### src/rtl/id_ex_stage_reg_if.sv
// ============================================================================
// Module      : id_ex_stage_reg_if
// Description : ID/EX pipeline register bundle: decoded ID fields in, EX-stage
//               copies, hazard stall and bubble counter out.
// Revision    : 1.0 - initial release
// ============================================================================
`default_nettype none

interface id_ex_stage_reg_if #(
    parameter int DATA_WIDTH = 32,
    parameter int ADDR_WIDTH = 5,
    parameter int CNT_WIDTH  = 16
);
    logic                  stall;
    logic                  flush;
    logic                  id_valid;
    logic [DATA_WIDTH-1:0] id_pc;
    logic [DATA_WIDTH-1:0] id_rs1_data;
    logic [DATA_WIDTH-1:0] id_rs2_data;
    logic [DATA_WIDTH-1:0] id_imm;
    logic [ADDR_WIDTH-1:0] id_rs1;
    logic [ADDR_WIDTH-1:0] id_rs2;
    logic [ADDR_WIDTH-1:0] id_rd;
    logic                  id_use_rs1;
    logic                  id_use_rs2;
    logic [2:0]            id_funct3;
    logic [6:0]            id_funct7;
    logic [1:0]            id_alu_op;
    logic [5:0]            id_ctrl;

    logic                  ex_valid;
    logic [DATA_WIDTH-1:0] ex_pc;
    logic [DATA_WIDTH-1:0] ex_rs1_data;
    logic [DATA_WIDTH-1:0] ex_rs2_data;
    logic [DATA_WIDTH-1:0] ex_imm;
    logic [ADDR_WIDTH-1:0] ex_rs1;
    logic [ADDR_WIDTH-1:0] ex_rs2;
    logic [ADDR_WIDTH-1:0] ex_rd;
    logic [2:0]            ex_funct3;
    logic [6:0]            ex_funct7;
    logic [1:0]            ex_alu_op;
    logic [5:0]            ex_ctrl;
    logic                  load_use_stall;
    logic [CNT_WIDTH-1:0]  bubble_count;

    modport master (
        output stall, flush, id_valid, id_pc, id_rs1_data, id_rs2_data, id_imm,
               id_rs1, id_rs2, id_rd, id_use_rs1, id_use_rs2, id_funct3,
               id_funct7, id_alu_op, id_ctrl,
        input  ex_valid, ex_pc, ex_rs1_data, ex_rs2_data, ex_imm, ex_rs1,
               ex_rs2, ex_rd, ex_funct3, ex_funct7, ex_alu_op, ex_ctrl,
               load_use_stall, bubble_count
    );

    modport slave (
        input  stall, flush, id_valid, id_pc, id_rs1_data, id_rs2_data, id_imm,
               id_rs1, id_rs2, id_rd, id_use_rs1, id_use_rs2, id_funct3,
               id_funct7, id_alu_op, id_ctrl,
        output ex_valid, ex_pc, ex_rs1_data, ex_rs2_data, ex_imm, ex_rs1,
               ex_rs2, ex_rd, ex_funct3, ex_funct7, ex_alu_op, ex_ctrl,
               load_use_stall, bubble_count
    );
endinterface

`default_nettype wire

### src/rtl/id_ex_stage_reg.sv
// ============================================================================
// Module      : id_ex_stage_reg
// Description : RV32I decode-to-execute pipeline register with load-use hazard
//               detection, bubble insertion, stall/flush and bubble counter.
// Revision    : 1.0 - initial release
// ============================================================================
`default_nettype none

module id_ex_stage_reg #(
    parameter int DATA_WIDTH = 32,
    parameter int ADDR_WIDTH = 5,
    parameter int CNT_WIDTH  = 16
) (
    input  wire logic            clk,
    input  wire logic            rst_n,
    id_ex_stage_reg_if.slave     bus
);
    localparam int c_MEM_READ_BIT = 4;

    logic                  r_valid;
    logic [DATA_WIDTH-1:0] r_pc;
    logic [DATA_WIDTH-1:0] r_rs1_data;
    logic [DATA_WIDTH-1:0] r_rs2_data;
    logic [DATA_WIDTH-1:0] r_imm;
    logic [ADDR_WIDTH-1:0] r_rs1;
    logic [ADDR_WIDTH-1:0] r_rs2;
    logic [ADDR_WIDTH-1:0] r_rd;
    logic [2:0]            r_funct3;
    logic [6:0]            r_funct7;
    logic [1:0]            r_alu_op;
    logic [5:0]            r_ctrl;
    logic [CNT_WIDTH-1:0]  r_bubble_count;

    logic w_hz;
    logic w_bubble;
    logic w_rs1_hit;
    logic w_rs2_hit;

    // A load in EX whose destination is read by ID cannot forward in time.
    assign w_rs1_hit = bus.id_use_rs1 && (bus.id_rs1 == r_rd);
    assign w_rs2_hit = bus.id_use_rs2 && (bus.id_rs2 == r_rd);
    assign w_hz      = r_valid && r_ctrl[c_MEM_READ_BIT] && (r_rd != '0) &&
                       bus.id_valid && (w_rs1_hit || w_rs2_hit);

    // Flush beats stall; a hazard only inserts a bubble when not stalled.
    assign w_bubble  = bus.flush || (!bus.stall && w_hz);

    always_ff @(posedge clk) begin
        if (!rst_n || w_bubble) begin
            r_valid    <= 1'b0;
            r_pc       <= '0;
            r_rs1_data <= '0;
            r_rs2_data <= '0;
            r_imm      <= '0;
            r_rs1      <= '0;
            r_rs2      <= '0;
            r_rd       <= '0;
            r_funct3   <= '0;
            r_funct7   <= '0;
            r_alu_op   <= '0;
            r_ctrl     <= '0;
        end else if (!bus.stall) begin
            r_valid    <= bus.id_valid;
            r_pc       <= bus.id_pc;
            r_rs1_data <= bus.id_rs1_data;
            r_rs2_data <= bus.id_rs2_data;
            r_imm      <= bus.id_imm;
            r_rs1      <= bus.id_rs1;
            r_rs2      <= bus.id_rs2;
            r_rd       <= bus.id_rd;
            r_funct3   <= bus.id_funct3;
            r_funct7   <= bus.id_funct7;
            r_alu_op   <= bus.id_alu_op;
            r_ctrl     <= bus.id_valid ? bus.id_ctrl : 6'b0;
        end
    end

    always_ff @(posedge clk) begin
        if (!rst_n) begin
            r_bubble_count <= '0;
        end else if (w_bubble && (r_bubble_count != '1)) begin
            r_bubble_count <= r_bubble_count + CNT_WIDTH'(1);
        end
    end

    assign bus.ex_valid       = r_valid;
    assign bus.ex_pc          = r_pc;
    assign bus.ex_rs1_data    = r_rs1_data;
    assign bus.ex_rs2_data    = r_rs2_data;
    assign bus.ex_imm         = r_imm;
    assign bus.ex_rs1         = r_rs1;
    assign bus.ex_rs2         = r_rs2;
    assign bus.ex_rd          = r_rd;
    assign bus.ex_funct3      = r_funct3;
    assign bus.ex_funct7      = r_funct7;
    assign bus.ex_alu_op      = r_alu_op;
    assign bus.ex_ctrl        = r_ctrl;
    assign bus.load_use_stall = w_hz && !bus.flush && !bus.stall;
    assign bus.bubble_count   = r_bubble_count;

endmodule

`default_nettype wire

### src/flat_wrapper.sv
// flat-port wrapper written by rule: the top's interface ports become plain ports
module id_ex_stage_reg_flat 
#(
    parameter int DATA_WIDTH = 32,
    parameter int ADDR_WIDTH = 5,
    parameter int CNT_WIDTH  = 16
)
  (clk, rst_n, bus_stall, bus_flush, bus_id_valid, bus_id_pc, bus_id_rs1_data, bus_id_rs2_data, bus_id_imm, bus_id_rs1, bus_id_rs2, bus_id_rd, bus_id_use_rs1, bus_id_use_rs2, bus_id_funct3, bus_id_funct7, bus_id_alu_op, bus_id_ctrl, bus_ex_valid, bus_ex_pc, bus_ex_rs1_data, bus_ex_rs2_data, bus_ex_imm, bus_ex_rs1, bus_ex_rs2, bus_ex_rd, bus_ex_funct3, bus_ex_funct7, bus_ex_alu_op, bus_ex_ctrl, bus_load_use_stall, bus_bubble_count);
  id_ex_stage_reg_if #(.DATA_WIDTH(DATA_WIDTH), .ADDR_WIDTH(ADDR_WIDTH), .CNT_WIDTH(CNT_WIDTH)) bus_i ();
  input  wire logic clk;
  input  wire logic rst_n;
  input wire logic [$bits(bus_i.stall)-1:0] bus_stall;
  input wire logic [$bits(bus_i.flush)-1:0] bus_flush;
  input wire logic [$bits(bus_i.id_valid)-1:0] bus_id_valid;
  input wire logic [$bits(bus_i.id_pc)-1:0] bus_id_pc;
  input wire logic [$bits(bus_i.id_rs1_data)-1:0] bus_id_rs1_data;
  input wire logic [$bits(bus_i.id_rs2_data)-1:0] bus_id_rs2_data;
  input wire logic [$bits(bus_i.id_imm)-1:0] bus_id_imm;
  input wire logic [$bits(bus_i.id_rs1)-1:0] bus_id_rs1;
  input wire logic [$bits(bus_i.id_rs2)-1:0] bus_id_rs2;
  input wire logic [$bits(bus_i.id_rd)-1:0] bus_id_rd;
  input wire logic [$bits(bus_i.id_use_rs1)-1:0] bus_id_use_rs1;
  input wire logic [$bits(bus_i.id_use_rs2)-1:0] bus_id_use_rs2;
  input wire logic [$bits(bus_i.id_funct3)-1:0] bus_id_funct3;
  input wire logic [$bits(bus_i.id_funct7)-1:0] bus_id_funct7;
  input wire logic [$bits(bus_i.id_alu_op)-1:0] bus_id_alu_op;
  input wire logic [$bits(bus_i.id_ctrl)-1:0] bus_id_ctrl;
  output wire logic [$bits(bus_i.ex_valid)-1:0] bus_ex_valid;
  output wire logic [$bits(bus_i.ex_pc)-1:0] bus_ex_pc;
  output wire logic [$bits(bus_i.ex_rs1_data)-1:0] bus_ex_rs1_data;
  output wire logic [$bits(bus_i.ex_rs2_data)-1:0] bus_ex_rs2_data;
  output wire logic [$bits(bus_i.ex_imm)-1:0] bus_ex_imm;
  output wire logic [$bits(bus_i.ex_rs1)-1:0] bus_ex_rs1;
  output wire logic [$bits(bus_i.ex_rs2)-1:0] bus_ex_rs2;
  output wire logic [$bits(bus_i.ex_rd)-1:0] bus_ex_rd;
  output wire logic [$bits(bus_i.ex_funct3)-1:0] bus_ex_funct3;
  output wire logic [$bits(bus_i.ex_funct7)-1:0] bus_ex_funct7;
  output wire logic [$bits(bus_i.ex_alu_op)-1:0] bus_ex_alu_op;
  output wire logic [$bits(bus_i.ex_ctrl)-1:0] bus_ex_ctrl;
  output wire logic [$bits(bus_i.load_use_stall)-1:0] bus_load_use_stall;
  output wire logic [$bits(bus_i.bubble_count)-1:0] bus_bubble_count;
  assign bus_i.stall = bus_stall;
  assign bus_i.flush = bus_flush;
  assign bus_i.id_valid = bus_id_valid;
  assign bus_i.id_pc = bus_id_pc;
  assign bus_i.id_rs1_data = bus_id_rs1_data;
  assign bus_i.id_rs2_data = bus_id_rs2_data;
  assign bus_i.id_imm = bus_id_imm;
  assign bus_i.id_rs1 = bus_id_rs1;
  assign bus_i.id_rs2 = bus_id_rs2;
  assign bus_i.id_rd = bus_id_rd;
  assign bus_i.id_use_rs1 = bus_id_use_rs1;
  assign bus_i.id_use_rs2 = bus_id_use_rs2;
  assign bus_i.id_funct3 = bus_id_funct3;
  assign bus_i.id_funct7 = bus_id_funct7;
  assign bus_i.id_alu_op = bus_id_alu_op;
  assign bus_i.id_ctrl = bus_id_ctrl;
  assign bus_ex_valid = bus_i.ex_valid;
  assign bus_ex_pc = bus_i.ex_pc;
  assign bus_ex_rs1_data = bus_i.ex_rs1_data;
  assign bus_ex_rs2_data = bus_i.ex_rs2_data;
  assign bus_ex_imm = bus_i.ex_imm;
  assign bus_ex_rs1 = bus_i.ex_rs1;
  assign bus_ex_rs2 = bus_i.ex_rs2;
  assign bus_ex_rd = bus_i.ex_rd;
  assign bus_ex_funct3 = bus_i.ex_funct3;
  assign bus_ex_funct7 = bus_i.ex_funct7;
  assign bus_ex_alu_op = bus_i.ex_alu_op;
  assign bus_ex_ctrl = bus_i.ex_ctrl;
  assign bus_load_use_stall = bus_i.load_use_stall;
  assign bus_bubble_count = bus_i.bubble_count;
  id_ex_stage_reg #(.DATA_WIDTH(DATA_WIDTH), .ADDR_WIDTH(ADDR_WIDTH), .CNT_WIDTH(CNT_WIDTH)) u_core (.clk(clk), .rst_n(rst_n), .bus(bus_i));
endmodule
### config.mk
export PLATFORM = ihp-sg13g2
export DESIGN_NAME = id_ex_stage_reg_flat
export DESIGN_NICKNAME = d
export VERILOG_FILES = /design/src/rtl/id_ex_stage_reg_if.sv /design/src/rtl/id_ex_stage_reg.sv /design/src/flat_wrapper.sv
export SDC_FILE = /design/constraint.sdc
export NUM_CORES = 1
export LEC_CHECK = 0
export ABC_AREA = 0
export BUFFER_PORTS_ARGS = -buffer_cell sg13g2_buf_1
export CORE_MARGIN = 18
export CORE_UTILIZATION = 40
export DETAILED_ROUTE_END_ITERATION = 16
export GPL_TIMING_DRIVEN = 0
export PLACE_DENSITY = 0.76
export SETUP_SLACK_MARGIN = 0.02
export SYNTH_ARGS = -nofsm -noshare
export SYNTH_HDL_FRONTEND = slang
export SYNTH_SLANG_ARGS = --single-unit
### constraint.sdc
create_clock -name clk -period 1.7 [get_ports clk]
set_input_delay 0.34 -clock clk [delete_from_list [all_inputs] [get_ports clk]]
set_output_delay 0.34 -clock clk [all_outputs]
set_load 0.01 [all_outputs]
### ihp-sg13g2_excerpts/config.mk
# From ihp-sg13g2/config.mk (excerpt)
# The design's config.mk overrides what is set with ?=.
export DONT_USE_CELLS += \
sg13g2_lgcp_1 \
sg13g2_sighold \
sg13g2_slgcp_1 \
sg13g2_dfrbp_2
export IO_PLACER_V ?= Metal2
export IO_PLACER_H ?= Metal3
export CORE_MARGIN ?= 17.5
export PLACE_DENSITY ?= 0.65
export MIN_ROUTING_LAYER    ?= Metal2
export MAX_ROUTING_LAYER    ?= Metal5
### ihp-sg13g2_excerpts/tech.lef
# From ihp-sg13g2/lef/sg13g2_tech.lef (excerpt)
LAYER Metal1
  TYPE ROUTING ;
  DIRECTION HORIZONTAL ;
  PITCH 0.42 ;
  WIDTH 0.16 ;
END Metal1
LAYER Metal2
  TYPE ROUTING ;
  DIRECTION VERTICAL ;
  PITCH 0.48 ;
  WIDTH 0.20 ;
END Metal2
LAYER Metal3
  TYPE ROUTING ;
  DIRECTION HORIZONTAL ;
  PITCH 0.42 ;
  WIDTH 0.20 ;
END Metal3
LAYER Metal4
  TYPE ROUTING ;
  DIRECTION VERTICAL ;
  PITCH 0.48 ;
  WIDTH 0.20 ;
END Metal4
LAYER Metal5
  TYPE ROUTING ;
  DIRECTION HORIZONTAL ;
  PITCH 0.42 ;
  WIDTH 0.20 ;
END Metal5
# From ihp-sg13g2/lef/sg13g2_stdcell.lef (excerpt)
SITE CoreSite
  CLASS CORE ;
  SIZE 0.48 BY 3.78 ;
END CoreSite
### ihp-sg13g2_excerpts/setRC.tcl
# From ihp-sg13g2/setRC.tcl (excerpt)
# kohm/um and pF/um, for estimates until the routed wires are extracted.
set_layer_rc -layer Metal2 -resistance 2.53519E-03 -capacitance 1.69121E-04
set_layer_rc -layer Metal3 -resistance 1.54329E-03 -capacitance 1.82832E-04
set_layer_rc -layer Metal4 -resistance 6.31424E-04 -capacitance 1.66454E-04
set_layer_rc -layer Metal5 -resistance 6.84051E-04 -capacitance 8.57431E-05
set_wire_rc -signal -resistance 2.07259E-03 -capacitance 1.73072E-04
set_wire_rc -clock -resistance 2.48603E-03 -capacitance 1.44812E-04
### ihp-sg13g2_excerpts/cells.lib
/* Excerpt of the cell library that the flow read, with its values unchanged. It holds, for a
   selection of cell families, the type with the most total area after synthesis of run 1. Some
   cells of the worst setup path after layout of run 1 are included. Some of that path's arcs have
   their delay table, in full. Of an arc's conditions, only those that set its delay on the path are
   kept. Other cells, attributes and tables are omitted. */
/* ihp-sg13g2/lib/sg13g2_stdcell_typ_1p20V_25C.lib */
library (sg13g2_stdcell_typ_1p20V_25C) {
  delay_model : table_lookup;
  capacitive_load_unit (1,pf);
  leakage_power_unit : "1pW";
  time_unit : "1ns";
  voltage_unit : "1V";
  input_threshold_pct_fall : 50;
  input_threshold_pct_rise : 50;
  nom_temperature : 25;
  nom_voltage : 1.2;
  output_threshold_pct_fall : 50;
  output_threshold_pct_rise : 50;
  slew_lower_threshold_pct_fall : 20;
  slew_lower_threshold_pct_rise : 20;
  slew_upper_threshold_pct_fall : 80;
  slew_upper_threshold_pct_rise : 80;
  operating_conditions (sg13g2_stdcell_typ_1p20V_25C) {
    process : 1;
    temperature : 25;
    voltage : 1.2;
  }
  lu_table_template (TIMING_DELAY_7x7ds1) {
    variable_1 : input_net_transition;
    variable_2 : total_output_net_capacitance;
  }
  cell (sg13g2_a21oi_1) {
    area : 9.072;
    cell_leakage_power : 114.477;
    pin (Y) {
      direction : "output";
      function : "!((A1*A2)+B1)";
      max_capacitance : 0.3;
    }
    pin (A1) {
      direction : "input";
      capacitance : 0.00301392;
    }
    pin (A2) {
      direction : "input";
      capacitance : 0.00304949;
    }
    pin (B1) {
      direction : "input";
      capacitance : 0.00287829;
    }
  }
  cell (sg13g2_and2_1) {
    area : 9.072;
    cell_leakage_power : 137.61;
    pin (X) {
      direction : "output";
      function : "(A*B)";
      max_capacitance : 0.3;
    }
    pin (A) {
      direction : "input";
      capacitance : 0.00254256;
    }
    pin (B) {
      direction : "input";
      capacitance : 0.00253612;
    }
  }
  cell (sg13g2_buf_16) {
    area : 45.36;
    cell_leakage_power : 1385.39;
    pin (X) {
      direction : "output";
      function : "A";
      max_capacitance : 4.8;
    }
    pin (A) {
      direction : "input";
      capacitance : 0.0170499;
    }
  }
  cell (sg13g2_buf_4) {
    area : 14.5152;
    pin (X) {
      direction : "output";
      function : "A";
      max_capacitance : 1.2;
      timing () {
        related_pin : "A";
        timing_sense : positive_unate;
        timing_type : combinational;
        cell_rise (TIMING_DELAY_7x7ds1) {
          index_1 ("0.0186, 0.0966, 0.174, 0.3294, 0.6408, 1.263, 2.5074");
          index_2 ("0.001, 0.0936, 0.156, 0.2592, 0.432, 0.72, 1.2");
          values ( \
            "0.0708627, 0.146472, 0.190494, 0.262318, 0.382614, 0.582578, 0.915767", \
            "0.112562, 0.189354, 0.233147, 0.305124, 0.425221, 0.625319, 0.958699", \
            "0.142069, 0.221334, 0.264958, 0.336668, 0.456993, 0.657009, 0.989728", \
            "0.186016, 0.270647, 0.313167, 0.384914, 0.504516, 0.704125, 1.03711", \
            "0.250398, 0.343617, 0.387176, 0.458528, 0.576566, 0.774763, 1.10751", \
            "0.343592, 0.452729, 0.497676, 0.567669, 0.685707, 0.882699, 1.21466", \
            "0.476174, 0.609273, 0.659483, 0.731131, 0.84833, 1.04444, 1.3752" \
          );
        }
      }
    }
    pin (A) {
      direction : "input";
      capacitance : 0.00370215;
    }
  }
  cell (sg13g2_dfrbpq_1) {
    area : 48.9888;
    cell_leakage_power : 510.516;
    pin (Q) {
      direction : "output";
      function : "IQ";
      max_capacitance : 0.3;
    }
    pin (CLK) {
      direction : "input";
      capacitance : 0.00276968;
    }
    pin (D) {
      direction : "input";
      capacitance : 0.00141962;
    }
    pin (RESET_B) {
      direction : "input";
      capacitance : 0.00508666;
    }
    ff (IQ,IQN) {
      clear : "RESET_B'";
      clocked_on : "CLK";
      next_state : "D";
    }
  }
  cell (sg13g2_nor2_2) {
    area : 10.8864;
    cell_leakage_power : 165.861;
    pin (Y) {
      direction : "output";
      function : "!(A+B)";
      max_capacitance : 0.3;
    }
    pin (A) {
      direction : "input";
      capacitance : 0.00580332;
    }
    pin (B) {
      direction : "input";
      capacitance : 0.00560432;
    }
  }
  cell (sg13g2_or2_1) {
    area : 9.072;
    pin (X) {
      direction : "output";
      function : "(A+B)";
      max_capacitance : 0.3;
      timing () {
        related_pin : "B";
        timing_sense : positive_unate;
        timing_type : combinational;
        cell_rise (TIMING_DELAY_7x7ds1) {
          index_1 ("0.0186, 0.0966, 0.174, 0.3294, 0.6408, 1.263, 2.5074");
          index_2 ("0.001, 0.0234, 0.039, 0.0648, 0.108, 0.18, 0.3");
          values ( \
            "0.0521907, 0.117816, 0.161141, 0.232647, 0.352077, 0.551049, 0.882594", \
            "0.0863646, 0.152687, 0.196159, 0.267878, 0.387377, 0.586647, 0.917926", \
            "0.107793, 0.174958, 0.218268, 0.289655, 0.40913, 0.608383, 0.940146", \
            "0.137422, 0.208057, 0.251153, 0.322367, 0.44155, 0.640166, 0.97187", \
            "0.17784, 0.256269, 0.299015, 0.369789, 0.488455, 0.687615, 1.01918", \
            "0.228646, 0.320902, 0.363674, 0.434384, 0.553135, 0.751489, 1.08225", \
            "0.29044, 0.405485, 0.452266, 0.524548, 0.644337, 0.84397, 1.17449" \
          );
        }
      }
    }
    pin (A) {
      direction : "input";
      capacitance : 0.00246875;
    }
    pin (B) {
      direction : "input";
      capacitance : 0.00229712;
    }
  }
  cell (sg13g2_xor2_1) {
    area : 14.5152;
    pin (X) {
      direction : "output";
      function : "(A^B)";
      max_capacitance : 0.3;
      timing () {
        related_pin : "A";
        timing_sense : positive_unate;
        timing_type : combinational;
        when : "!B";
        cell_fall (TIMING_DELAY_7x7ds1) {
          index_1 ("0.0186, 0.0966, 0.174, 0.3294, 0.6408, 1.263, 2.5074");
          index_2 ("0.001, 0.0234, 0.039, 0.0648, 0.108, 0.18, 0.3");
          values ( \
            "0.0876569, 0.14919, 0.184604, 0.242274, 0.338195, 0.498148, 0.764441", \
            "0.116582, 0.179129, 0.214719, 0.272396, 0.368409, 0.528318, 0.794548", \
            "0.136023, 0.200303, 0.236138, 0.293985, 0.390034, 0.549977, 0.81617", \
            "0.163493, 0.231387, 0.267732, 0.325972, 0.422253, 0.582286, 0.848592", \
            "0.200369, 0.275194, 0.312101, 0.370525, 0.467085, 0.627113, 0.893646", \
            "0.24492, 0.331652, 0.371307, 0.431074, 0.527331, 0.686868, 0.953072", \
            "0.297372, 0.403567, 0.447461, 0.510673, 0.610219, 0.771022, 1.03849" \
          );
        }
      }
    }
    pin (A) {
      direction : "input";
      capacitance : 0.00574527;
    }
    pin (B) {
      direction : "input";
      capacitance : 0.00513561;
    }
  }
}
**After elaboration in Yosys (flattened, before gate mapping)**

Index checks and enable logic that the tools add are counted.

- $add $sub $neg: 1
- Equal/unequal tests: 3
- Muxes and demuxes: 1
- Reductions and logical operators: 17

Operators by type and width:

| kind | number |
|---|---|
| $add A16 B1 Y16 const B | 1 |
| $ne A16 B16 Y1 const B | 1 |
| $eq A5 B5 Y1 | 2 |
| $logic_and A1 B1 Y1 | 10 |
| $mux W6 | 1 |
| $reduce_bool A5 Y1 | 1 |
| $logic_not A1 Y1 | 3 |
| $logic_or A1 B1 Y1 | 3 |

- Bits in registers: 178
- Bits of input ports: 168
- Output and inout bits: 179
- Word-level logic and storage cells: 35

**Depth between registers and ports, before layout**

Gate-level depths: netlist of run 1.

- Depth after elaboration: 7
- Depth in mapped cells: 11
- Gate-level depth less buffers: 6

**Worst setup path before layout of run 1**

Ideal clock, no wire load.

- Path kind: input-to-reg
- Start: in bus_id_rs1[3]
- End: reg u_core.r_rd[1] (netlist: u_core.bus.ex_rd[1])
- Library setup time: 117 ps
- Arrival: 1,280 ps
- Required time: 1,583 ps
- Setup slack: 302 ps
- Stages on the path: 10
- Buffers on the path: 4
- Cell sequence: xor2_1 nor4_2 a22oi_1 o21ai_1 buf_4 or2_1 buf_8 buf_16 buf_16 nor2_1

- Cells in the longest elaborated chain, start to end: 7

Ends and longest elaborated chain:

| element | line | RTL |
|---|---|---|
| start: declaration | flat_wrapper.sv:19 | `input wire logic [$bits(bus_i.id_rs1)-1:0] bus_id_rs1;` |
| $eq A5 B5 Y1 | id_ex_stage_reg.sv:40 | `assign w_rs1_hit = bus.id_use_rs1 && (bus.id_rs1 == r_rd);` |
| $logic_and A1 B1 Y1 | id_ex_stage_reg.sv:40 |  |
| $logic_or A1 B1 Y1 | id_ex_stage_reg.sv:43 | `bus.id_valid && (w_rs1_hit \|\| w_rs2_hit);` |
| $logic_and A1 B1 Y1 | id_ex_stage_reg.sv:43 |  |
| $logic_and A1 B1 Y1 | id_ex_stage_reg.sv:46 | `assign w_bubble = bus.flush \|\| (!bus.stall && w_hz);` |
| $logic_or A1 B1 Y1 | id_ex_stage_reg.sv:46 |  |
| $logic_or A1 B1 Y1 | id_ex_stage_reg.sv:49 | `if (!rst_n \|\| w_bubble) begin` |
| end signal: assignment | id_ex_stage_reg.sv:70 | `r_rd <= bus.id_rd;` |
| end: declaration | id_ex_stage_reg.sv:27 | `logic [ADDR_WIDTH-1:0] r_rd;` |

Every way passes these cells.
A chain may end at the register's enable or synchronous reset.

**Worst setup path after layout of run 1**

- Start: reg u_core.r_rd[3] (netlist: u_core.bus.ex_rd[3])
- End: reg u_core.r_imm[3] (netlist: u_core.bus.ex_imm[3])

- Cells in the longest elaborated chain, start to end: 7
- Elaborated cells on any way between the ends: 12
- Classes of those cells: 2 x eq/ne; 10 x reduce/logical

Ends and longest elaborated chain:

| element | line | RTL |
|---|---|---|
| $eq A5 B5 Y1 (tied with other cells) | id_ex_stage_reg.sv:40 |  |
| $logic_and A1 B1 Y1 (on tied branches) | id_ex_stage_reg.sv:40, id_ex_stage_reg.sv:41, id_ex_stage_reg.sv:42 |  |
| $logic_or A1 B1 Y1 / $logic_and A1 B1 Y1 (equally long branches) | id_ex_stage_reg.sv:43, id_ex_stage_reg.sv:42 |  |
| $logic_and A1 B1 Y1 (*) | id_ex_stage_reg.sv:43 |  |
| $logic_and A1 B1 Y1 (*) | id_ex_stage_reg.sv:46 |  |
| $logic_or A1 B1 Y1 (*) | id_ex_stage_reg.sv:46 |  |
| $logic_or A1 B1 Y1 (*) | id_ex_stage_reg.sv:49 |  |
| end signal: assignment | id_ex_stage_reg.sv:67 | `r_imm <= bus.id_imm;` |
| end: declaration | id_ex_stage_reg.sv:24 | `logic [DATA_WIDTH-1:0] r_imm;` |

Mark *: on every way between the ends. The rest lies on a longest branch, timed or not.

**The excerpt's cells in the synthesized netlist of run 1**

Instances and area:

| library cell | number | area (µm²) |
|---|---|---|
| dfrbpq_1 | 178 | 8,720.0 |
| a21oi_1 | 163 | 1,478.7 |
| and2_1 | 162 | 1,469.7 |
| nor2_2 | 72 | 783.8 |
| buf_16 | 9 | 408.2 |
| buf_4 | 10 | 145.2 |
| xor2_1 | 8 | 116.1 |
| or2_1 | 1 | 9.1 |
| other types (22) | 228 | 1,964.7 |
| total | 831 | 15,095.5 |

**Slew, load and delay along the final worst setup path of run 1**

Extracted parasitics: loads include the wires, and delays are computed at the effective capacitance, not at the whole load.

- Path kind: reg-to-reg
- Launch clock arrival: 0.3716 ns

Arcs:

| library cell | arc | edge in and out | input wire delay (ns) | slew at the input (ns) | load capacitance (pF) | arc delay (ns) | output arrival (ns) |
|---|---|---|---|---|---|---|---|
| dfrbpq_2 | CLK to Q | rise to fall | 0.0000 | 0.0265 | 0.0280 | 0.2071 | 0.5788 |
| xor2_1 | A to X | fall to fall | 0.0005 | 0.0554 | 0.0073 | 0.1188 | 0.6981 |
| nor4_2 | B to Y | fall to rise | 0.0001 | 0.0661 | 0.0054 | 0.1481 | 0.8462 |
| a22oi_1 | A2 to Y | rise to fall | 0.0001 | 0.1094 | 0.0084 | 0.1166 | 0.9628 |
| o21ai_1 | A2 to Y | fall to rise | 0.0000 | 0.0870 | 0.0204 | 0.2257 | 1.1886 |
| buf_4 | A to X | rise to rise | 0.0007 | 0.2306 | 0.0098 | 0.1658 | 1.3551 |
| or2_1 | B to X | rise to rise | 0.0001 | 0.0374 | 0.0100 | 0.0868 | 1.4420 |
| buf_8 | A to X | rise to rise | 0.0001 | 0.0518 | 0.0313 | 0.0836 | 1.5257 |
| buf_16 | A to X | rise to rise | 0.0010 | 0.0296 | 0.0646 | 0.0735 | 1.6001 |
| buf_16 | A to X | rise to rise | 0.0006 | 0.0294 | 0.0465 | 0.0701 | 1.6708 |
| buf_16 | A to X | rise to rise | 0.0007 | 0.0254 | 0.1340 | 0.0838 | 1.7553 |
| buf_16 | A to X | rise to rise | 0.0042 | 0.0464 | 0.0324 | 0.0756 | 1.8351 |
| buf_16 | A to X | rise to rise | 0.0004 | 0.0230 | 0.0614 | 0.0696 | 1.9050 |
| nor2_2 | B to Y | rise to fall | 0.0014 | 0.0284 | 0.0050 | 0.0276 | 1.9340 |

- Arrival: 1.9340 ns
- Required time: 1.9506 ns
- Setup slack: 0.0166 ns

==> impl_metrics.env, run 1 <==
export IMPL_rsz0062_at_grt="true"
export IMPL_yosys_area_top_type="dfrbpq_1"
export IMPL_gp_congestion=0.603
export IMPL_fill_cells=1983
export IMPL_cp_max_fo=8
export IMPL_overflow=0
export IMPL_wl_per_cell_um=26.4
export IMPL_syn_area_sq_mm=0.0151
export IMPL_num_rows=51
export IMPL_endpoint_kind="flip-flop"
export IMPL_root_buffer="buf_8"
export IMPL_hp_class="in2reg"
export IMPL_diodes=0
export IMPL_cp_cell_sequence="xor2_1 -> nor4_2 -> a22oi_1 -> o21ai_1 -> buf_4 -> or2_1 -> buf_8 -> buf_16 -> buf_16 -> buf_16 -> buf_16 -> buf_16 -> nor2_2"
export IMPL_slew_violations=0
export IMPL_violations="fanout limit"
export IMPL_grt_max_degree=17
export IMPL_period_needed_ns=1.68
export IMPL_cts_clk_slew_worst_paths_ns=0.03
export IMPL_r2r_setup_slack_ns=0.02
export IMPL_fin_skew_ns=0.0133
export IMPL_layout_nets=1650
export IMPL_finalSetupViolations=0
export IMPL_area_growth_pct=45.5
export IMPL_multi_input_area_sq_mm=0.00543
export IMPL_crit_arrival_ns=1.93
export IMPL_antenna_left=0
export IMPL_ys_top_cells_by_count="dfrbpq_1, a21oi_1, and2_1"
export IMPL_maxCapViolCount=0
export IMPL_ir_worst_vdd_v=0.0129
export IMPL_cts_tree="done"
export IMPL_drive_gt1_frac=0.127
export IMPL_power_density_mw_per_mm2=494
export IMPL_final_setup_tns_ns=0
export IMPL_vias=7416
export IMPL_via_per_inst=4.96
export IMPL_fp_dieH_um=230
export IMPL_insertion_delay_ns=0.37
export IMPL_drt_wl_total_um=39500
export IMPL_ys_ff_latch=178
export IMPL_htreeDepth=5
export IMPL_total_power_mw=10.8
export IMPL_fp_dieW_um=230
export IMPL_grt_pass1_vias=7859
export IMPL_setup_slack_ns=0.0166
export IMPL_nWellTaps=0
export IMPL_synth_area_per_cell_sq_um=18.2
export IMPL_post_route_period_util=0.990
export IMPL_initialDrtViolationCount=363
export IMPL_metal4_length_um=551
export IMPL_clk_path_buf_depth=3
export IMPL_final_hold_viol_count=0
export IMPL_cp_slowest_cell="o21ai_1"
export IMPL_io_buffer_count=344
export IMPL_synthFlopType="dfrbpq_1"
export IMPL_seqCellArea_sq_mm=0.00873
export IMPL_drcViolationCount=0
export IMPL_cpPeakStageDelay_ns=0.23
export IMPL_cts_buffers=49
export IMPL_max_freq_ghz=0.594
export IMPL_yosys_area_top_type_share=0.578
export IMPL_relSlewSlack=0.856
export IMPL_coreArea_sq_mm=0.0374
export IMPL_leakagePower_nw=1110
export IMPL_hold_buffers=0
export IMPL_worst_setup_path_start_kind="flip-flop"
export IMPL_pre_cts_ws_ns=-1.43
export IMPL_initial_core_util=0.404
export IMPL_worst_pin_slew_ns=0.362
export IMPL_dp_hpwl_um=32200
export IMPL_numClockSinks=178
export IMPL_synth_most_common_cell="dfrbpq_1"
export IMPL_firstDrtPassIters=4
export IMPL_critPathKind="reg2reg"
export IMPL_drv_fanout=1
export IMPL_wl_metal3_um=18100
export IMPL_synth_seq_area_share=0.578
export IMPL_critPathRequiredTime_ns=1.95
export IMPL_yosys_cell_types_count=30
export IMPL_synth_warning_count=1
export IMPL_netlist_top_cells_area="dfrbpq_1, a21oi_1, and2_1"
export IMPL_die_area_sq_mm=0.0530
export IMPL_grt_usage=0.0959
export IMPL_path_common_cell="buf_16"
export IMPL_grt_pass1_wl_um=57600
export IMPL_status="complete, but fails checks"
export IMPL_wl_metal2_um=20800
export IMPL_ios=347
export IMPL_antenna_found_initial=0
export IMPL_syn_inst=831
layout by cell type, fill, tap and decap left out, types with 5 or more instances in the layout:
cell type and n:
dfrbpq_1 174, buf_16 43, nor2_1 93, a22oi_1 7
nand2_1 5, and4_1 5, xor2_1 8, and2_1 162
buf_8 50, tiehi 178, nand4_1 6, nor2_2 81
a21o_1 8, nand3_1 13, inv_1 29, a21oi_1 163
mux2_1 5, buf_1 431
power breakdown:
group	switching (mW)	internal, mW	total [mW]
Combinational	0.408	0.369	0.778
Clock	1.40	2.82	4.21
Sequential	0.0387	5.81	5.85
Total	1.84	9.00	10.8
per-stage QoR:
| stage | hold WS (ns) | instances | area (sq um) | util |
|---|---|---|---|---|
| after CTS | 0.109 | 1479 | 21300 | 0.571 |
| after detailed placement | 0.323 | 1408 | 19300 | 0.516 |
| after floorplan | 0.330 | 1008 | 16400 | - |
| after global routing | 0.122 | 1494 | 22000 | 0.588 |
| final | 0.152 | 1494 | 22000 | 0.588 |
| after global placement | 0.316 | 1352 | 18900 | 0.505 |
worst max-delay path, delay by kind of cell, from the launching register on:
family	cells	cell delay, ns
AOI/OAI and AO/OA	2	0.35
DFF	1	0.21
xor gates and xnor gates	1	0.12
and+or+nand+nor	3	0.27
buffers and inverters	7	0.62
layout make-up:
cell class                 instances  share of cell area
clock buffer                      49              0.0685
clock inverter                    14             0.00347
inverter                          16             0.00405
multi-input combinational        576               0.247
sequential                       178               0.397
timing repair buffer             425               0.179
tie                              178              0.0588
buffer                            58              0.0416
layer usage:
metal | GRT usage | part of all wire | vias to the layer above
Metal2 | 0.234 | 0.53 | 3311
Metal1 | - | - | 4016
Metal3 | 0.156 | 0.46 | 87
Metal4 | 0.00124 | 0.014 | 2
Metal5 | 0 | 0.00010 | -
flip-flops by register name (all words and copies together), names as in the netlist:
register	cells
u_core.bus.ex_rs2_data	32
u_core.bus.ex_rd	5
u_core.bus.bubble_count	16
u_core.bus.ex_funct7	7
u_core.bus.ex_imm	32
u_core.bus.ex_valid	1
u_core.bus.ex_rs1_data	32
u_core.bus.ex_rs2	5
u_core.bus.ex_alu_op	2
u_core.bus.ex_funct3	3
u_core.bus.ex_pc	32
u_core.bus.ex_rs1	5
u_core.bus.ex_ctrl	6
logic make-up after synthesis:
group,synth area share
buffers and inverters,0.0645
xor gates and xnor gates,0.00962
other,0.000481
and+or+nand+nor,0.228
DFF,0.578
AOI/OAI and AO/OA,0.114
muxes,0.00601
final timing paths:
kind	start	end	cells past startpoint
setup / recovery	u_core.bus.ex_rd[3]	u_core.bus.ex_imm[3]	13
hold / removal	bus_id_rs1_data[31]	u_core.bus.ex_rs1_data[31]	3
setup reg to reg	u_core.bus.ex_rd[3]	u_core.bus.ex_imm[3]	13
hold reg to reg	u_core.bus.ex_ctrl[2]	u_core.bus.ex_ctrl[2]	2
what timing repair did:
item	in CTS	in global routing
pin swaps	54	28
gates resized for setup	57	56
cloned	0	0
setup endpoints to repair	162	154
setup buffers	8	18
Power figures use the tool's default switching activity.
==> run 2, diff against run 1 <==
CELL_PAD_IN_SITES_DETAIL_PLACEMENT = 1   (was unset)
CELL_PAD_IN_SITES_GLOBAL_PLACEMENT = 2   (was unset)
CORE_UTILIZATION = 32   (was 40)
PLACE_DENSITY = 0.91   (was 0.76)
==> run 2 against run 1 <==
  * The flow still finishes with violations (fanout limit)
  * Clock power grew 1%
  * Core utilization shrank 12 points
  * Cell count shrank 0.33%
  * Fmax grew 1.0%
  * Clock skew shrank 0.0066 ns
  * Combinational power is essentially flat
  * Power grew 0.40%
  * Die area grew 21%
  * Non-clock buffer count shrank 5
  * Wire length grew 12%
  * Sequential power is essentially flat
  * Worst hold slack gained 0.0025 ns
  * Largest cell class unchanged
  * Highest routed layer is now Metal4
==> impl_metrics.env, run 2 (synthesized netlist as in run 1, its figures left out) <==
export IMPL_hold_buffers=0
export IMPL_nWellTaps=0
export IMPL_max_freq_ghz=0.600
export IMPL_rsz0062_at_grt="true"
export IMPL_power_density_mw_per_mm2=499
export IMPL_vias=7417
export IMPL_endpoint_kind="flip-flop"
export IMPL_pre_cts_ws_ns=-1.38
export IMPL_relSlewSlack=0.861
export IMPL_final_common_cell="buf_1"
export IMPL_min_delay_start="bus_id_rs1_data[8]"
export IMPL_area_growth_pct=44.5
export IMPL_internal_power_mw=8.98
export IMPL_drive_gt1_frac=0.126
export IMPL_drv_fanout=1
export IMPL_layout_common_cells="buf_1, tiehi, dfrbpq_1"
export IMPL_root_buffer="buf_8"
export IMPL_post_route_period_util=0.980
export IMPL_wl_per_cell_um=29.8
export IMPL_worst_pin_slew_ns=0.350
export IMPL_violations="fanout limit"
export IMPL_r2r_cells=13
export IMPL_fp_dieW_um=253
export IMPL_slew_violations=0
export IMPL_crit_start="u_core.bus.ex_rd[1]"
export IMPL_worst_setup_path_start_kind="flip-flop"
export IMPL_hp_class="in2reg"
export IMPL_die_area_sq_mm=0.0641
export IMPL_period_needed_ns=1.67
export IMPL_leakagePower_nw=1550
export IMPL_ir_worst_vdd_v=0.00728
export IMPL_status="complete, but fails checks"
export IMPL_grt_pass1_vias=8187
export IMPL_grt_usage=0.0901
export IMPL_dp_hpwl_um=36000
export IMPL_initialDrtViolationCount=268
export IMPL_firstDrtPassIters=4
export IMPL_p_clk_frac=0.392
export IMPL_drt_wl_total_um=44400
export IMPL_antenna_left=0
export IMPL_gp_congestion=0.598
export IMPL_ios=347
export IMPL_initial_core_util=0.324
export IMPL_diodes=0
export IMPL_grt_pass1_wl_um=65300
export IMPL_insertion_delay_ns=0.37
export IMPL_coreArea_sq_mm=0.0466
export IMPL_cts_buffers=49
export IMPL_grt_max_degree=17
export IMPL_maxCapViolCount=0
export IMPL_hold_path_cell_count=3
export IMPL_htreeDepth=5
export IMPL_cp_max_fo=8
export IMPL_p_sw_mw=1.90
export IMPL_swShare=0.175
export IMPL_fin_skew_ns=0.00671
export IMPL_critPathRequiredTime_ns=1.95
export IMPL_p_seq_frac=0.537
export IMPL_clk_path_buf_depth=3
export IMPL_multi_input_area_sq_mm=0.00543
export IMPL_fp_dieH_um=253
export IMPL_overflow=0
export IMPL_setup_slack_ns=0.0339
export IMPL_crit_arrival_ns=1.92
export IMPL_fill_cells=3244
export IMPL_final_hold_viol_count=0
export IMPL_layout_nets=1645
export IMPL_via_per_inst=4.98
export IMPL_cts_clk_slew_worst_paths_ns=0.03
export IMPL_r2r_start="u_core.bus.ex_rd[1]"
export IMPL_combPwrFrac=0.071
export IMPL_antenna_found_initial=0
export IMPL_finalSetupViolations=0
export IMPL_seqCellArea_sq_mm=0.00873
export IMPL_drcViolationCount=0
export IMPL_numClockSinks=178
export IMPL_io_buffer_count=344
export IMPL_cts_tree="done"
export IMPL_total_power_mw=10.9
export IMPL_critPathKind="reg2reg"
export IMPL_num_rows=57
==> run 2: cell count changes in the layout (fill, tap and decap cells not counted), sizes merged <==
| cell | delta |
|---|---|
| buf | -5 |
==> run 2: layer usage <==
metal	wire length [um]	track usage
Metal5	0	0
Metal2	23800	0.222
Metal3	20300	0.146
Metal4	320	0
==> run 2: final timing paths <==
| kind | to | slack, ns |
|---|---|---|
| hold / removal | u_core.bus.ex_rs1_data[8] | 0.16 |
| hold reg to reg | u_core.bus.ex_ctrl[2] | 0.33 |
| setup / recovery | u_core.bus.ex_imm[0] | 0.03 |
| setup reg to reg | u_core.bus.ex_imm[0] | 0.03 |
==> run 2: layout make-up <==
class	count	share of cell area
inverters	16	0.00408
tie cells	178	0.0592
plain buffers	57	0.0395
multi-input cells	576	0.249
repair buffers	421	0.176
clock inverters	14	0.00349
flip-flops and latches	178	0.400
clock buffers	49	0.0690
==> run 2: power by group through the flow <==
stage	clock network [mW]	registers, mW	logic [mW]
2_1_floorplan	0	5.92	0.339
3_3_place_gp	0	5.89	0.617
3_5_place_dp	0	5.90	0.670
4_1_cts	4.34	5.85	0.739
5_1_grt	4.53	5.85	0.856
6_report	4.26	5.85	0.775
==> run 2: timing repair <==
item,4_1_cts,5_1_grt
setup buffers,11,11
pin swaps,61,15
endpoints found under the setup margin,171,154
gates resized for setup,65,34
==> run 2: metrics by stage <==
| stage | area (sq um) | utilization | TNS (ns) | hold slack, ns | cells |
|---|---|---|---|---|---|
| 2_1_floorplan | 16400 | - | 0 | 0.330 | 1008 |
| 3_3_place_gp | 18900 | 0.405 | -15.21 | 0.316 | 1352 |
| 3_5_place_dp | 19300 | 0.413 | -146.78 | 0.321 | 1408 |
| 4_1_cts | 21500 | 0.460 | -0.477 | 0.113 | 1482 |
| 5_1_grt | 21800 | 0.468 | -10.28 | 0.117 | 1489 |
| 6_report | 21800 | 0.468 | 0 | 0.155 | 1489 |
==> run 2: worst max-delay path: stages, from the launching register on <==
cell	delay (ns)
dfrbpq_2	0.20
xor2_1	0.11
nor4_2	0.16
a22oi_1	0.13
o21ai_1	0.20
buf_4	0.16
or2_1	0.09
buf_8	0.08
buf_16	0.07
buf_16	0.07
buf_16	0.08
buf_16	0.08
buf_16	0.07
nor2_2	0.03
==> run 3, diff against run 2 <==
CORE_UTILIZATION = 30   (was 32)
PLACE_DENSITY = 0.86   (was 0.91)
==> run 3 against run 2 <==
  * The flow finishes with violations (fanout limit, setup timing)
  * Sequential power about the same
  * Setup slack got worse by 0.068 ns
  * Core utilization decreased by 1.9 points
  * Cell count increased by 0.54%
  * Combinational power increased by 8.1%
  * Critical path type unchanged
==> impl_metrics.env, run 3 (synthesized netlist as in run 1, its figures left out) <==
export IMPL_p_clk_frac=0.391
export IMPL_slew_violations=0
export IMPL_antenna_left=0
export IMPL_internal_power_mw=9.04
export IMPL_drive_gt1_frac=0.134
export IMPL_fp_dieH_um=260
export IMPL_vias=7445
export IMPL_period_needed_ns=1.73
export IMPL_grt_max_degree=17
export IMPL_ios=347
export IMPL_fin_cells=1497
export IMPL_metal4_length_um=406
export IMPL_dp_cells=1408
export IMPL_final_hold_viol_count=0
export IMPL_cp_max_fo=5
export IMPL_area_growth_pct=48.1
export IMPL_critPathKind="reg2reg"
export IMPL_wl_metal3_um=21500
export IMPL_wl_per_cell_um=30.2
export IMPL_wl_metal2_um=23300
export IMPL_layout_common_cells="buf_1, tiehi, dfrbpq_1"
export IMPL_max_freq_ghz=0.577
export IMPL_htreeDepth=5
export IMPL_endpoint_kind="flip-flop"
export IMPL_cts_tree="done"
export IMPL_root_buffer="buf_8"
export IMPL_leakagePower_nw=1720
export IMPL_violations="fanout limit, setup timing"
export IMPL_fin_skew_ns=0.00767
export IMPL_worst_setup_path_start_kind="flip-flop"
export IMPL_p_seq_frac=0.533
export IMPL_finalSetupViolations=18
export IMPL_crit_arrival_ns=1.96
export IMPL_status="complete, but fails checks"
export IMPL_fp_dieW_um=260
export IMPL_via_per_inst=4.97
export IMPL_clk_path_buf_depth=3
export IMPL_multi_input_area_sq_mm=0.00544
export IMPL_grt_pass1_vias=8363
export IMPL_overflow=0
export IMPL_grt_usage=0.0861
export IMPL_final_util=0.448
export IMPL_cts_clk_slew_worst_paths_ns=0.03
export IMPL_final_common_cell="buf_1"
export IMPL_io_buffer_count=344
export IMPL_combPwrFrac=0.076
export IMPL_num_rows=59
export IMPL_antenna_found_initial=0
export IMPL_post_route_period_util=1.02
export IMPL_diodes=0
export IMPL_whs_ns=0.150
export IMPL_firstDrtPassIters=4
export IMPL_maxCapViolCount=0
export IMPL_final_setup_tns_ns=-0.333
export IMPL_power_density_mw_per_mm2=491
export IMPL_insertion_delay_ns=0.37
export IMPL_swShare=0.176
export IMPL_relSlewSlack=0.860
export IMPL_cts_buffers=49
export IMPL_p_sw_mw=1.94
export IMPL_initialDrtViolationCount=250
export IMPL_initial_core_util=0.303
export IMPL_drt_wl_total_um=45200
export IMPL_seqCellArea_sq_mm=0.00873
export IMPL_nWellTaps=0
export IMPL_rsz0062_at_grt="true"
export IMPL_drcViolationCount=0
export IMPL_critPathRequiredTime_ns=1.92
export IMPL_pre_cts_ws_ns=-1.47
export IMPL_dp_hpwl_um=36600
export IMPL_numClockSinks=178
export IMPL_coreArea_sq_mm=0.0499
export IMPL_die_area_sq_mm=0.0678
export IMPL_drv_fanout=1
export IMPL_fill_cells=3509
export IMPL_ir_worst_vdd_v=0.00661
export IMPL_gp_congestion=0.606
export IMPL_setup_slack_ns=-0.0338
export IMPL_grt_pass1_wl_um=66100
export IMPL_layout_nets=1653
export IMPL_worst_pin_slew_ns=0.352
export IMPL_hp_class="in2reg"
==> run 3: area by class of cell <==
class / count / share of cell area
Buffer: 60 / 0.0487
Clock buffer: 49 / 0.0673
Multi-Input combinational cell: 576 / 0.243
Tie cell: 178 / 0.0578
Timing Repair Buffer: 426 / 0.185
Inverter: 16 / 0.00398
Clock inverter: 14 / 0.00341
Sequential cell: 178 / 0.390
==> run 3: worst max-delay path: stages, from the launching register on <==
cell      delay [ns]
dfrbpq_2        0.20
xor2_1          0.11
nor4_2          0.18
a22oi_1         0.14
o21ai_1         0.21
buf_4           0.16
buf_2           0.08
buf_8           0.08
buf_16          0.07
buf_16          0.06
nand4_1         0.12
a221oi_1        0.18
==> run 3: worst paths after layout <==
check / startpoint / to / slack [ns] / cells after the start
setup / recovery: u_core.bus.ex_rd[0] / u_core.bus.bubble_count[11] / -0.03 / 11
hold / removal: bus_id_rs1_data[8] / u_core.bus.ex_rs1_data[8] / 0.15 / 3
setup reg to reg: u_core.bus.ex_rd[0] / u_core.bus.bubble_count[11] / -0.03 / 11
hold reg to reg: u_core.bus.ex_ctrl[1] / u_core.bus.ex_ctrl[1] / 0.32 / 2
==> run 3: routing by layer <==
layer,part of all wire,global-route usage,vias up
Metal1,-,-,4028
Metal2,0.51,0.201,3377
Metal3,0.48,0.147,40
Metal4,0.0090,0.00152,0
Metal5,0,0,-
==> run 3: stage by stage <==
| step | cell area, sq um | total power [mW] |
|---|---|---|
| after floorplan | 16400 | 6.25 |
| after global placement | 18900 | 6.52 |
| after detailed placement | 19300 | 6.57 |
| after CTS | 21700 | 11.0 |
| after global routing | 22400 | 11.3 |
| final | 22400 | 11.0 |
==> run 3: power by group through the flow <==
| stage | clock, mW | combinational (mW) | sequential, mW |
|---|---|---|---|
| detailed placement | 0 | 0.671 | 5.90 |
| global route | 4.57 | 0.920 | 5.85 |
| CTS | 4.37 | 0.760 | 5.85 |
| global placement | 0 | 0.621 | 5.89 |
| finish | 4.29 | 0.838 | 5.85 |
| floorplan | 0 | 0.339 | 5.92 |
==> run 3: timing repair <==
action,4_1_cts,5_1_grt
hold buffers,0,0
pin swaps,65,13
setup buffers,21,11
resized for setup,88,52
endpoints found under the setup margin,170,159
